File: src/rtl/pacemaker_pkg.sv
// Shared types, default timing and configuration legality check for the
// dual-chamber pace scheduler.
package pacemaker_pkg;

  typedef enum logic [1:0] {
    S_IDLE = 2'd0,
    S_VA   = 2'd1,
    S_AV   = 2'd2,
    S_URW  = 2'd3
  } pace_state_t;

  localparam int DEF_CNT_W     = 16;
  localparam int DEF_LRI_CYC   = 100;
  localparam int DEF_AVI_CYC   = 30;
  localparam int DEF_URI_CYC   = 60;
  localparam int DEF_PVARP_CYC = 25;
  localparam int DEF_VRP_CYC   = 20;

  // AVI must be at least one cycle because the AV compare is against AVI-1.
  function automatic bit cfg_legal(input int cnt_w, input int lri, input int avi,
                                   input int uri, input int pvarp, input int vrp);
    longint lim;
    lim = 64'sd1 << cnt_w;
    cfg_legal = (cnt_w > 1) && (cnt_w < 62) &&
                (avi > 0) && (avi < uri) && (uri <= lri) &&
                (vrp <= pvarp) && (pvarp < lri - avi) &&
                (longint'(lri) < lim) && (longint'(avi) < lim) &&
                (longint'(uri) < lim) && (longint'(pvarp) < lim) &&
                (longint'(vrp) < lim);
  endfunction

endpackage

File: src/rtl/pace_interval_timer.sv
// Saturating up-counter measuring cycles since the last clear event.
module pace_interval_timer #(
  parameter int CNT_W = 16
) (
  input  logic             clk,
  input  logic             rst,
  input  logic             clr,
  output logic [CNT_W-1:0] cnt
);

  localparam logic [CNT_W-1:0] CNT_MAX  = {CNT_W{1'b1}};
  localparam logic [CNT_W-1:0] CNT_ZERO = {CNT_W{1'b0}};
  localparam logic [CNT_W-1:0] CNT_ONE  = {{(CNT_W-1){1'b0}}, 1'b1};

  // Count up, hold at all-ones, restart from zero on clear.
  always_ff @(posedge clk or negedge rst) begin
    if (!rst) begin
      cnt <= CNT_ZERO;
    end else if (clr) begin
      cnt <= CNT_ZERO;
    end else if (cnt != CNT_MAX) begin
      cnt <= cnt + CNT_ONE;
    end else begin
      cnt <= cnt;
    end
  end

endmodule

File: src/rtl/dual_chamber_pace_scheduler.sv
// DDD pacing controller: atrial/ventricular sensing in, one-cycle pace
// pulses out, with lower-rate, AV-delay, upper-rate and refractory timing.
module dual_chamber_pace_scheduler
  import pacemaker_pkg::*;
#(
  parameter int CNT_W     = DEF_CNT_W,
  parameter int LRI_CYC   = DEF_LRI_CYC,
  parameter int AVI_CYC   = DEF_AVI_CYC,
  parameter int URI_CYC   = DEF_URI_CYC,
  parameter int PVARP_CYC = DEF_PVARP_CYC,
  parameter int VRP_CYC   = DEF_VRP_CYC
) (
  input  logic       clk,
  input  logic       rst,
  input  logic       en,
  input  logic       sa,
  input  logic       sv,
  output logic       pa,
  output logic       pv,
  output logic       a_refr,
  output logic       v_refr,
  output logic [1:0] state
);

  if (!cfg_legal(CNT_W, LRI_CYC, AVI_CYC, URI_CYC, PVARP_CYC, VRP_CYC)) begin : g_cfg_illegal
    $fatal(1, "dual_chamber_pace_scheduler: illegal timing configuration");
  end

  // Timer compare points; the -1 terms make the pulse appear on the edge
  // where the timer would have reached the nominal value.
  localparam logic [CNT_W-1:0] PA_T    = CNT_W'(LRI_CYC - AVI_CYC - 1);
  localparam logic [CNT_W-1:0] AV_T    = CNT_W'(AVI_CYC - 1);
  localparam logic [CNT_W-1:0] UR_T    = CNT_W'(URI_CYC - 1);
  localparam logic [CNT_W-1:0] PVARP_T = CNT_W'(PVARP_CYC);
  localparam logic [CNT_W-1:0] VRP_T   = CNT_W'(VRP_CYC);

  pace_state_t      state_r;
  pace_state_t      state_nx;
  logic             sa_q_r;
  logic             sv_q_r;
  logic             pa_r;
  logic             pv_r;
  logic             pa_nx;
  logic             pv_nx;
  logic             v_clr;
  logic             a_clr;
  logic             sa_ev;
  logic             sv_ev;
  logic [CNT_W-1:0] t_v;
  logic [CNT_W-1:0] t_av;

  pace_interval_timer #(.CNT_W(CNT_W)) u_t_v (
    .clk (clk),
    .rst (rst),
    .clr (v_clr),
    .cnt (t_v)
  );

  pace_interval_timer #(.CNT_W(CNT_W)) u_t_av (
    .clk (clk),
    .rst (rst),
    .clr (a_clr),
    .cnt (t_av)
  );

  assign sa_ev  = sa & ~sa_q_r;
  assign sv_ev  = sv & ~sv_q_r;
  assign a_refr = (t_v < PVARP_T);
  assign v_refr = (t_v < VRP_T);
  assign pa     = pa_r;
  assign pv     = pv_r;
  assign state  = state_r;

  // Sense edge history, FSM state and registered pace pulses.
  always_ff @(posedge clk or negedge rst) begin
    if (!rst) begin
      sa_q_r  <= 1'b0;
      sv_q_r  <= 1'b0;
      pa_r    <= 1'b0;
      pv_r    <= 1'b0;
      state_r <= S_IDLE;
    end else begin
      sa_q_r  <= sa;
      sv_q_r  <= sv;
      pa_r    <= pa_nx;
      pv_r    <= pv_nx;
      state_r <= state_nx;
    end
  end

  // Next state, timer clears and pulse requests; disabling overrides all.
  always_comb begin
    state_nx = state_r;
    pa_nx    = 1'b0;
    pv_nx    = 1'b0;
    v_clr    = 1'b0;
    a_clr    = 1'b0;
    if (!en) begin
      state_nx = S_IDLE;
    end else begin
      case (state_r)
        S_IDLE: begin
          v_clr    = 1'b1;
          state_nx = S_VA;
        end
        S_VA: begin
          if (sv_ev && !v_refr) begin
            v_clr    = 1'b1;
            state_nx = S_VA;
          end else if (sa_ev && !a_refr) begin
            a_clr    = 1'b1;
            state_nx = S_AV;
          end else if (t_v == PA_T) begin
            pa_nx    = 1'b1;
            a_clr    = 1'b1;
            state_nx = S_AV;
          end else begin
            state_nx = S_VA;
          end
        end
        S_AV: begin
          if (sv_ev && !v_refr) begin
            v_clr    = 1'b1;
            state_nx = S_VA;
          end else if (t_av == AV_T) begin
            if (t_v >= UR_T) begin
              pv_nx    = 1'b1;
              v_clr    = 1'b1;
              state_nx = S_VA;
            end else begin
              state_nx = S_URW;
            end
          end else begin
            state_nx = S_AV;
          end
        end
        S_URW: begin
          if (sv_ev) begin
            v_clr    = 1'b1;
            state_nx = S_VA;
          end else if (t_v == UR_T) begin
            pv_nx    = 1'b1;
            v_clr    = 1'b1;
            state_nx = S_VA;
          end else begin
            state_nx = S_URW;
          end
        end
        default: begin
          state_nx = S_IDLE;
        end
      endcase
    end
  end

endmodule

File: config.mk
export PLATFORM = asap7
export DESIGN_NAME = dual_chamber_pace_scheduler
export DESIGN_NICKNAME = d
export VERILOG_FILES = /design/src/rtl/pacemaker_pkg.sv /design/src/rtl/pace_interval_timer.sv /design/src/rtl/dual_chamber_pace_scheduler.sv
export SDC_FILE = /design/constraint.sdc
export NUM_CORES = 1
export LEC_CHECK = 0
export BUFFER_PORTS_ARGS = -buffer_cell BUFx2_ASAP7_75t_R
export CORE_MARGIN = 1
export CORE_UTILIZATION = 55
export CORNER = WC
export CTS_CLUSTER_DIAMETER = 25
export DETAILED_ROUTE_END_ITERATION = 8
export PLACE_DENSITY = 0.74
export SLEW_MARGIN = 20
export SYNTH_ARGS = -nofsm -noshare
export SYNTH_HDL_FRONTEND = slang
export SYNTH_HIERARCHICAL = 1
export SYNTH_MINIMUM_KEEP_SIZE = 0
export SYNTH_SLANG_ARGS = --single-unit
File: constraint.sdc
# times in ps, capacitances in fF
create_clock -name clk -period 810 [get_ports clk]
set_clock_uncertainty 20 [all_clocks]
set_input_delay 243 -clock clk [delete_from_list [all_inputs] [get_ports clk]]
set_output_delay 243 -clock clk [all_outputs]
set_load 10 [all_outputs]
==> run metrics, run 1 <==
status completed; initial cell density of the core 56.4%; Site Rows 29; Static Leak 374 nW; CTS tree built; Max Clk Rate 1.35 GHz; Area after DPL between 30 and 40 sq um; Power Dens Cells approximately 2700 nW/um^2; setup_tns 0 ps; most frequent cells in the layout INVx1 (55), DFFASRHQNx1 (38), TIEHIx1 (38); Ports 11; reg2reg end u_t_av/cnt[4]$_DFFE_PN0P_; clock tree sinks 38; WP data required ~550 ps; switching share of power 36.5%; synthesized cell area about 35 sq um; Reg area 14.4 sq um; fraction of layout cells with a size suffix above 1 18.8%; drt first pass iters 3; CTS Buf Count 5; Mapped Cells 272; Slew @ Worst Pin 149 ps; CP Data Arrival Time ~480 ps; Die Ht 9.95 um; crit path capture type output pin; Worst R2R Start u_t_v/cnt[8]$_DFFE_PN0P_; Root Driver BUFx2; Final min period 743 ps; Slew Limit Fails 0; area added between synthesis and finish 10.3%; Nets 319; Detailed Place HPWL around 420 um; via count 2463; R2R setup slack 86 ps; capture point of the worst path a_refr; Synth area leaders DFFASRHQNx1 (41%), INVx1 (6.9%), OR3x1 (6.8%); Routed Antenna Nets 0; post-DR vias/cell 6.64; unrepaired setup endpoints after global routing no; Yosys top cell by area DFFASRHQNx1; most common cell after layout, fill and taps aside INVx1; GPL Wtd Cong 0.587; multi-input logic area roughly 17 sq um; sequential cell fraction of total power 46.6%; maxcap violations 0; Yosys cell types 34; Clk pin slew, worst setup/hold paths between 50 and 60 ps; Warnings, synthesis 34; total global routing overflow 0; final worst setup slack approximately 67 ps; worst-skew pair later-pin latency 78 ps; post-synthesis sequential area ratio between 40 and 50%; fin area approximately 38 sq um; post-synthesis compound-gate area fraction 15.7%; Synth top area share 41.4%; Post-CTS Setup Repair Bufs 0; clock share of power 20.7%; Hold Crit Class flop to flop; first-pass GRT wire length 961 um; post-place setup slack 97.7 ps; adder-cell share of the synthesized area 0%; total track usage 7.37%; largest net degree at the start of global routing 39; CTS Buffer Depth 2; setup violators final 0; input/output buffers 10; Antenna Diode Count 0; Fillers 352; final hold vios 0; Max transition margin 53.3%; #FFs+latches synth 38; Total Wirelength 575 um; reg2reg path depth 11; Sw Pwr roughly 0.000038 W; count of hold buffers inserted by post-cts repair 0; Setup crit start kind flop; main combinational cell family by area after synthesis simple AND/OR/NAND/NOR gates; Residual DRC 0; vias in the first global route 2189; # H-tree levels 2; Core Area 61.7 sq um; Detailed Route Iter0 Violations 22; start point of the critical path u_t_v/cnt[8]$_DFFE_PN0P_; Simple-Gate Fraction of Synth Area 31.3%; Post-CTS Resized 0; WL/cell roughly 1.5 um; XOR/XNOR Fraction of Synth Area 0.461%; critical path class flop to output pin; Comb power frac 32.7%; post-route clock period utilization 91.8%; die area 99.1 sq um; Worst Path Max Fanout 7; Die X 9.95 um; Pint roughly 0.000065 W; Peak supply drop 0.782 mV; Syn Area/Cell 0.128 sq um
==> sequential cells by signal, summed over array words and instances, names as in the netlist <==
signal and flops:
sv_q_r 1, u_t_av/cnt 16, sa_q_r 1, state 2
pa 1, pv 1, u_t_v/cnt 16
==> metrics by stage <==
stage	instances	hold WS, ps	utilization (%)	total power (W)
after floorplan	307	63.7	-	0.0000797
final	371	68.9	62.2	0.000103
after global placement	363	69.5	60.8	0.0000821
after CTS	369	69.0	61.7	0.000103
after detailed placement	363	69.4	60.8	0.0000823
after global routing	371	70.0	62.2	0.000107
==> synthesized netlist by cell type <==
master,instances
INVx1,55
OA211x2,7
INVx2,1
OAI21x1,7
TIEHIx1,3
AOI21x1,6
NAND3x1,1
OAI22x1,1
AOI221x1,1
AND2x2,3
AOI211x1,4
OR4x2,9
OR5x1,5
AO32x1,2
OA21x2,6
AO21x1,14
BUFx6f,3
OR3x1,27
BUFx3,1
XNOR2x2,1
OR2x2,7
OR5x2,2
OR4x1,12
AND5x1,2
DFFASRHQNx1,38
AND4x1,4
BUFx5,2
OR2x4,1
AND3x1,15
NOR2x1,12
BUFx2,7
NOR2x2,2
NAND2x1,10
AND3x2,1
==> power groups by stage <==
| stage | logic (W) | clock network, W | registers [W] |
|---|---|---|---|
| after floorplan | 0.0000318 | 0 | 0.0000480 |
| after global placement | 0.0000331 | 0 | 0.0000490 |
| after detailed placement | 0.0000332 | 0 | 0.0000490 |
| after CTS | 0.0000333 | 0.0000219 | 0.0000481 |
| after global routing | 0.0000356 | 0.0000230 | 0.0000488 |
| final | 0.0000338 | 0.0000214 | 0.0000482 |
==> cell type report <==
cell class | count | share of cell area (%)
tie cells | 38 | 4.33
clock buffers | 6 | 1.41
repair buffers | 13 | 2.85
multi-input cells | 162 | 43.0
inverters | 56 | 6.42
flip-flops and latches | 38 | 37.5
well taps | 58 | 4.41
==> metal layers <==
layer / global-route usage, % / vias up / wire length (um)
M1: - / 974 / -
M2: 16.5 / 1348 / 221
M6: 0 / 0 / 0
M7: 0 / - / 0
M3: 15.0 / 127 / 297
M5: 2.50 / 0 / 14
M4: 1.86 / 14 / 42
==> kinds of logic (layout without fill, tap and decap cells) <==
group                  count (synthesis)  in the layout
AO/OA/AOI/OAI                         48             48
XOR/XNOR                               1              1
flip-flops                            38             38
AND/OR/NAND/NOR                      113            113
buffers and inverters                 69             75
other                                  3             38
==> worst max-delay path, cell delays in order, from the launching register on <==
cell	delay, ps
DFFASRHQNx1	130
INVx1	32
OR4x1	69
OR2x2	46
OR3x1	50
INVx1	16
BUFx2	58
==> worst min path at each step <==
| stage | from | end | slack, ps | cells past startpoint |
|---|---|---|---|---|
| 2_1_floorplan | u_t_av/cnt[15]$_DFFE_PN0P_ | u_t_av/cnt[15]$_DFFE_PN0P_ | 64 | 1 |
| 3_3_place_gp | u_t_av/cnt[15]$_DFFE_PN0P_ | u_t_av/cnt[15]$_DFFE_PN0P_ | 70 | 1 |
| 3_5_place_dp | u_t_av/cnt[15]$_DFFE_PN0P_ | u_t_av/cnt[15]$_DFFE_PN0P_ | 69 | 1 |
| 4_1_cts | u_t_av/cnt[15]$_DFFE_PN0P_ | u_t_av/cnt[15]$_DFFE_PN0P_ | 69 | 1 |
| 5_1_grt | u_t_av/cnt[15]$_DFFE_PN0P_ | u_t_av/cnt[15]$_DFFE_PN0P_ | 70 | 1 |
| 6_report | u_t_v/cnt[15]$_DFFE_PN0P_ | u_t_v/cnt[15]$_DFFE_PN0P_ | 69 | 1 |
No activity file was read; power rests on OpenSTA's default activity.
==> inputs of run 2 (changes only) <==
clock period = 790 ps   (was 810 ps; I/O delays follow)
==> run 2 against run 1 <==
Against the previous run:
- final area is 0.53% higher
- worst hold slack worse by 0.94 ps
- flip-flop and latch count stayed put
- register-to-register slack worse by 25 ps
- critical path depth stayed put
- sequential share of layout area is 0.20 points lower
- non-clock buffer count is 2 higher
- routed wire length is 1.0% lower
- largest cell class unchanged
- clock power is 2% higher
- worst setup slack worse by 11 ps
==> run metrics, run 2 (same netlist as run 1, synthesis figures left out) <==
status completed; reg2reg path depth 11 (unchanged); Die X 9.95 um (unchanged); Nets 321 (+0.63%); Sw Pwr 0.0000386 W (+2.4%); Worst Path Max Fanout 7 (unchanged); initial cell density of the core 56.4% (unchanged); CTS Buf Count 5 (unchanged); Hold Crit Class flop to flop; most common cell after layout, fill and taps aside INVx1; crit path capture type output pin; clock share of power 20.6% (about the same); fraction of layout cells with a size suffix above 1 19.4% (+0.52 points); Post-CTS Resized 0 (unchanged); Residual DRC 0 (unchanged); Final min period 735 ps; capture point of the worst path a_refr; Site Rows 29 (unchanged); Die Ht 9.95 um (unchanged); Max Clk Rate approximately 1.4 GHz; start point of the critical path u_t_v/cnt[8]$_DFFE_PN0P_; switching share of power 36.4% (-0.098 points); maxcap violations 0 (unchanged); die area 99.1 sq um (unchanged); Routed Antenna Nets 0 (unchanged); clock tree sinks 38 (unchanged); non-filler cells, final 373 (+0.54%); via count 2480 (+0.69%); most frequent cells in the layout INVx1 (55), DFFASRHQNx1 (38), TIEHIx1 (38); R2R setup slack 61 ps (-25 ps); total global routing overflow 0 (unchanged); hold_sp u_t_av/cnt[15]$_DFFE_PN0P_; Antenna Diode Count 0 (unchanged); input/output buffers 10 (unchanged); CTS Buffer Depth 2 (unchanged); count of hold buffers inserted by post-cts repair 0 (unchanged); Worst R2R Start u_t_v/cnt[8]$_DFFE_PN0P_; Slew @ Worst Pin 140 ps (-9.63 ps); area added between synthesis and finish 10.9%; final hold vios 0 (unchanged); Hold Slack 68.0 ps (-0.936 ps); setup_tns 0 ps (unchanged); reg2reg end u_t_av/cnt[4]$_DFFE_PN0P_; Ports 11 (unchanged); Core Area 61.7 sq um (unchanged); Total Wirelength 569 um (-1.0%); unrepaired setup endpoints after global routing no; GPL Wtd Cong 0.587 (about the same); # H-tree levels 2 (unchanged); post-route clock period utilization 93.0%; vias in the first global route 2195 (+0.27%); Root Driver BUFx2; Area after DPL 37.7 sq um (+0.39%); Static Leak 378 nW (+1.0%); # placed instances 365 (+0.55%); first-pass GRT wire length 945 um (-1.7%); total track usage 7.19% (-0.17 points); fin area 38.6 sq um (+0.53%); Max transition margin 56.3% (+3.0 points); Power Dens Cells 2750 nW/um^2 (+2.1%); worst-skew pair later-pin latency 78 ps (about the same); critical path class flop to output pin; Clk pin slew, worst setup/hold paths 52 ps (about the same); Peak supply drop 0.814 mV (+4.1%); WP data required 533 ps (-14 ps); setup violators final 0 (unchanged); Slew Limit Fails 0 (unchanged); drt first pass iters 4 (+1); WL/cell 1.53 um (-1.6%); CTS tree built; Detailed Route Iter0 Violations 22 (unchanged); Post-CTS Setup Repair Bufs 0 (unchanged); Setup crit start kind flop; Detailed Place HPWL 414 um (-0.29%); Comb power frac 33.1% (+0.4 points); Pint 0.0000672 W (+2.9%); post-DR vias/cell 6.65 (+0.15%); sequential cell fraction of total power 46.3% (-0.3 points); CP Data Arrival Time 478 ps (-3 ps); largest net degree at the start of global routing 39 (unchanged)
==> run 2: changes by cell type in the layout (fill, tap and decap cells not counted) <==
cell / change
BUFx2: +2
BUFx10: +1
BUFx6f: -1
==> run 2: how the worst min path moves through the flow <==
stage                                            end  cells past startpoint  slack, ps
after floorplan           u_t_av/cnt[15]$_DFFE_PN0P_                      1         64
after global placement    u_t_av/cnt[15]$_DFFE_PN0P_                      1         70
after detailed placement  u_t_av/cnt[15]$_DFFE_PN0P_                      1         70
after CTS                 u_t_av/cnt[15]$_DFFE_PN0P_                      1         70
after global routing       u_t_v/cnt[15]$_DFFE_PN0P_                      1         73
final                     u_t_av/cnt[15]$_DFFE_PN0P_                      1         68
==> run 2: layout make-up <==
type	count	area, sq um
tie cells	38	1.66
well taps	58	1.69
inverters	56	2.46
clock buffers	6	0.539
flip-flops and latches	38	14.4
fillers	335	23.2
multi-input cells	162	16.5
repair buffers	15	1.30
==> run 2: metrics by stage <==
stage               setup slack [ps]  util, %  power [W]
finish                          55.4     62.5   0.000106
global route                    34.0     62.5   0.000110
CTS                             54.6     61.9   0.000106
detailed placement              78.9     61.1  0.0000845
global placement                87.3     61.1  0.0000844
floorplan                       82.2        -  0.0000817
==> run 2: critical path, cell delays in order (launching register included) <==
cell and delay (ps):
DFFASRHQNx1 131, INVx1 32, OR4x1 66, OR2x2 44, OR3x1 52, INVx1 17
BUFx2 58
==> run 2: power groups by stage <==
| stage | Sequential [W] | Combinational (W) | Clock (W) |
|---|---|---|---|
| 2_1_floorplan | 0.0000492 | 0.0000326 | 0 |
| 3_3_place_gp | 0.0000501 | 0.0000343 | 0 |
| 3_5_place_dp | 0.0000500 | 0.0000345 | 0 |
| 4_1_cts | 0.0000491 | 0.0000345 | 0.0000225 |
| 5_1_grt | 0.0000498 | 0.0000370 | 0.0000236 |
| 6_report | 0.0000491 | 0.0000351 | 0.0000218 |
==> run 2: routing by layer <==
metal	up-vias	routed length, um	GRT usage, %
M1	978	-	-
M2	1374	213	16.0
M3	116	297	15.0
M4	12	45	1.82
M5	0	12	2.07
M6	0	0	0
M7	-	0	0
==> inputs of run 3 (changes only) <==
CORE_UTILIZATION = 43   (was 55)
PLACE_DENSITY = unset   (was 0.74)
==> run 3 against run 2 <==
Against the previous run:
- register-to-register slack improved by 2 ps
- first-iteration DRC count stayed put
- largest cell class unchanged
- final cell count rose by 2.9%
- clock power increased by 29%
- sequential share of layout area shrank 0.56 points
- largest power group unchanged
- via count rose by 0.65%
- die area increased by 22%
- utilization is 13 points lower
==> run metrics, run 3 (same netlist as run 1, synthesis figures left out) <==
capture point of the worst path a_refr; Worst Path Max Fanout 7 (unchanged); Site Rows 33 (+14%); Hold Crit Class flop to flop; post-route clock period utilization 93.5% (+0.50 points); fin area 39.2 sq um (+1.5%); Total Power 0.000112 W (+5.9%); critical path's slowest cell DFFASRHQNx1; area added between synthesis and finish 12.6%; post-place setup slack 79.6 ps (+0.708 ps); Fillers 433 (+29%); CTS tree built; Ports 11 (unchanged); Crit path depth 6 (unchanged); hold path cells 1 (unchanged); fraction of layout cells with a size suffix above 1 20.1% (+0.76 points); Root Driver BUFx2; Area after DPL 38.3 sq um (+1.7%); WP data required 533 ps (about the same); Static Leak 385 nW (+1.8%); unrepaired setup endpoints after global routing no; reg2reg path depth 11 (unchanged); Sw Pwr 0.0000397 W (+3.0%); CTS Buf Count 5 (unchanged); Max transition margin 52.9% (-3.4 points); start point of the critical path u_t_v/cnt[8]$_DFFE_PN0P_; worst-skew pair later-pin latency 81 ps (+3 ps); total global routing overflow 0 (unchanged); Pint 0.0000722 W (+7.5%); maxcap violations 0 (unchanged); setup_tns 0 ps (unchanged); WL/cell 1.55 um (+1.6%); reg2reg end u_t_av/cnt[14]$_DFFE_PN0P_; initial cell density of the core 43.6% (-13 points); Die Ht 11.0 um (+10%); WP buf/inv 3 (unchanged); Post-CTS Resized 0 (unchanged); switching share of power 35.4% (-0.99 points); count of hold buffers inserted by post-cts repair 0 (unchanged); # H-tree levels 2 (unchanged); CP top delay family simple AND/OR/NAND/NOR gates; post-DR vias/cell 6.50 (-2.2%); critical path class flop to output pin; multi-input logic area 16.5 sq um (unchanged); final worst setup slack 51.5 ps (-3.98 ps); Power Dens Cells 2870 nW/um^2 (+4.3%); Residual DRC 0 (unchanged); Clk pin slew, worst setup/hold paths 59 ps (+7 ps); sequential cell fraction of total power 43.8% (-2.5 points); setup violators final 0 (unchanged); Reg area 14.4 sq um (unchanged); Comb power frac 31.1% (-2.0 points); total track usage 6.24% (-0.96 points); Peak supply drop 1.09 mV (+34%); Core Area 79.9 sq um (+29%); Detailed Route Iter0 Violations 22 (unchanged); Nets 322 (+0.31%); cells along the critical path INVx1, OR4x1, OR2x2, OR3x1, INVx1, BUFx2; Die X 11.0 um (+10%); most common cell after layout, fill and taps aside INVx1; first-pass GRT wire length 1020 um (+7.4%); CTS Buffer Depth 2 (unchanged); Setup crit start kind flop; Final min period 739 ps (+3.98 ps); hold_sp u_t_av/cnt[15]$_DFFE_PN0P_; Antenna Diode Count 0 (unchanged); vias in the first global route 2271 (+3.5%); clock tree sinks 38 (unchanged); Hold Slack 69.9 ps (+1.93 ps); Worst R2R Start u_t_v/cnt[6]$_DFFE_PN0P_; R2R setup slack 64 ps (+2 ps); CP Data Arrival Time 482 ps (+4 ps); die area 121 sq um (+22%); Slew @ Worst Pin 151 ps (+10.8 ps); Total Wirelength 595 um (+4.6%); Most common cell on crit path INVx1; most frequent cells in the layout INVx1 (55), DFFASRHQNx1 (38), TIEHIx1 (38); Routed Antenna Nets 0 (unchanged); input/output buffers 10 (unchanged); Detailed Place HPWL 460 um (+11%); final hold vios 0 (unchanged); via count 2496 (+0.65%); Post-CTS Setup Repair Bufs 0 (unchanged); Slew Limit Fails 0 (unchanged); largest net degree at the start of global routing 16 (-59%); clock share of power 25.0% (+4.4 points); Max Clk Rate 1.35 GHz (-0.54%); drt first pass iters 4 (unchanged); GPL Wtd Cong 0.548 (-6.6%); worst stage delay on the critical path 129 ps (about the same); status completed; crit path capture type output pin
run 3: metal layers:
layer | global-route usage, % | share of wire [%] | wire length, um | vias up
M3 | 12.9 | 53 | 313 | 98
M5 | 1.75 | 2.2 | 13 | 0
M4 | 1.45 | 5.4 | 32 | 14
M2 | 14.2 | 40 | 236 | 1402
M1 | - | - | - | 982
M7 | 0 | 0 | 0 | -
M6 | 0 | 0 | 0 | 0
run 3: cell type report:
cell class / count / share of cell area (%)
clock buffers: 8 / 2.08
tie cells: 38 / 4.24
flip-flops and latches: 38 / 36.8
multi-input cells: 162 / 42.2
well taps: 66 / 4.91
inverters: 56 / 6.29
repair buffers: 16 / 3.50
run 3: per-stage QoR:
step | std cells | utilization [%]
floorplan | 307 | -
global placement | 374 | 47.6
detailed placement | 376 | 48.0
CTS | 384 | 49.0
global route | 384 | 49.0
finish | 384 | 49.0
run 3: worst min path at each step:
stage	slack, ps	endpoint
detailed placement	68	u_t_av/cnt[15]$_DFFE_PN0P_
global placement	71	u_t_av/cnt[15]$_DFFE_PN0P_
CTS	69	u_t_av/cnt[15]$_DFFE_PN0P_
finish	70	u_t_av/cnt[15]$_DFFE_PN0P_
floorplan	64	u_t_av/cnt[15]$_DFFE_PN0P_
global route	72	u_t_av/cnt[15]$_DFFE_PN0P_
run 3: power by group through the flow:
stage | Combinational [W] | Clock (W) | Sequential (W)
after detailed placement | 0.0000349 | 0 | 0.0000502
after global placement | 0.0000347 | 0 | 0.0000502
after global routing | 0.0000368 | 0.0000299 | 0.0000498
after floorplan | 0.0000326 | 0 | 0.0000492
final | 0.0000350 | 0.0000281 | 0.0000492
after CTS | 0.0000350 | 0.0000287 | 0.0000492
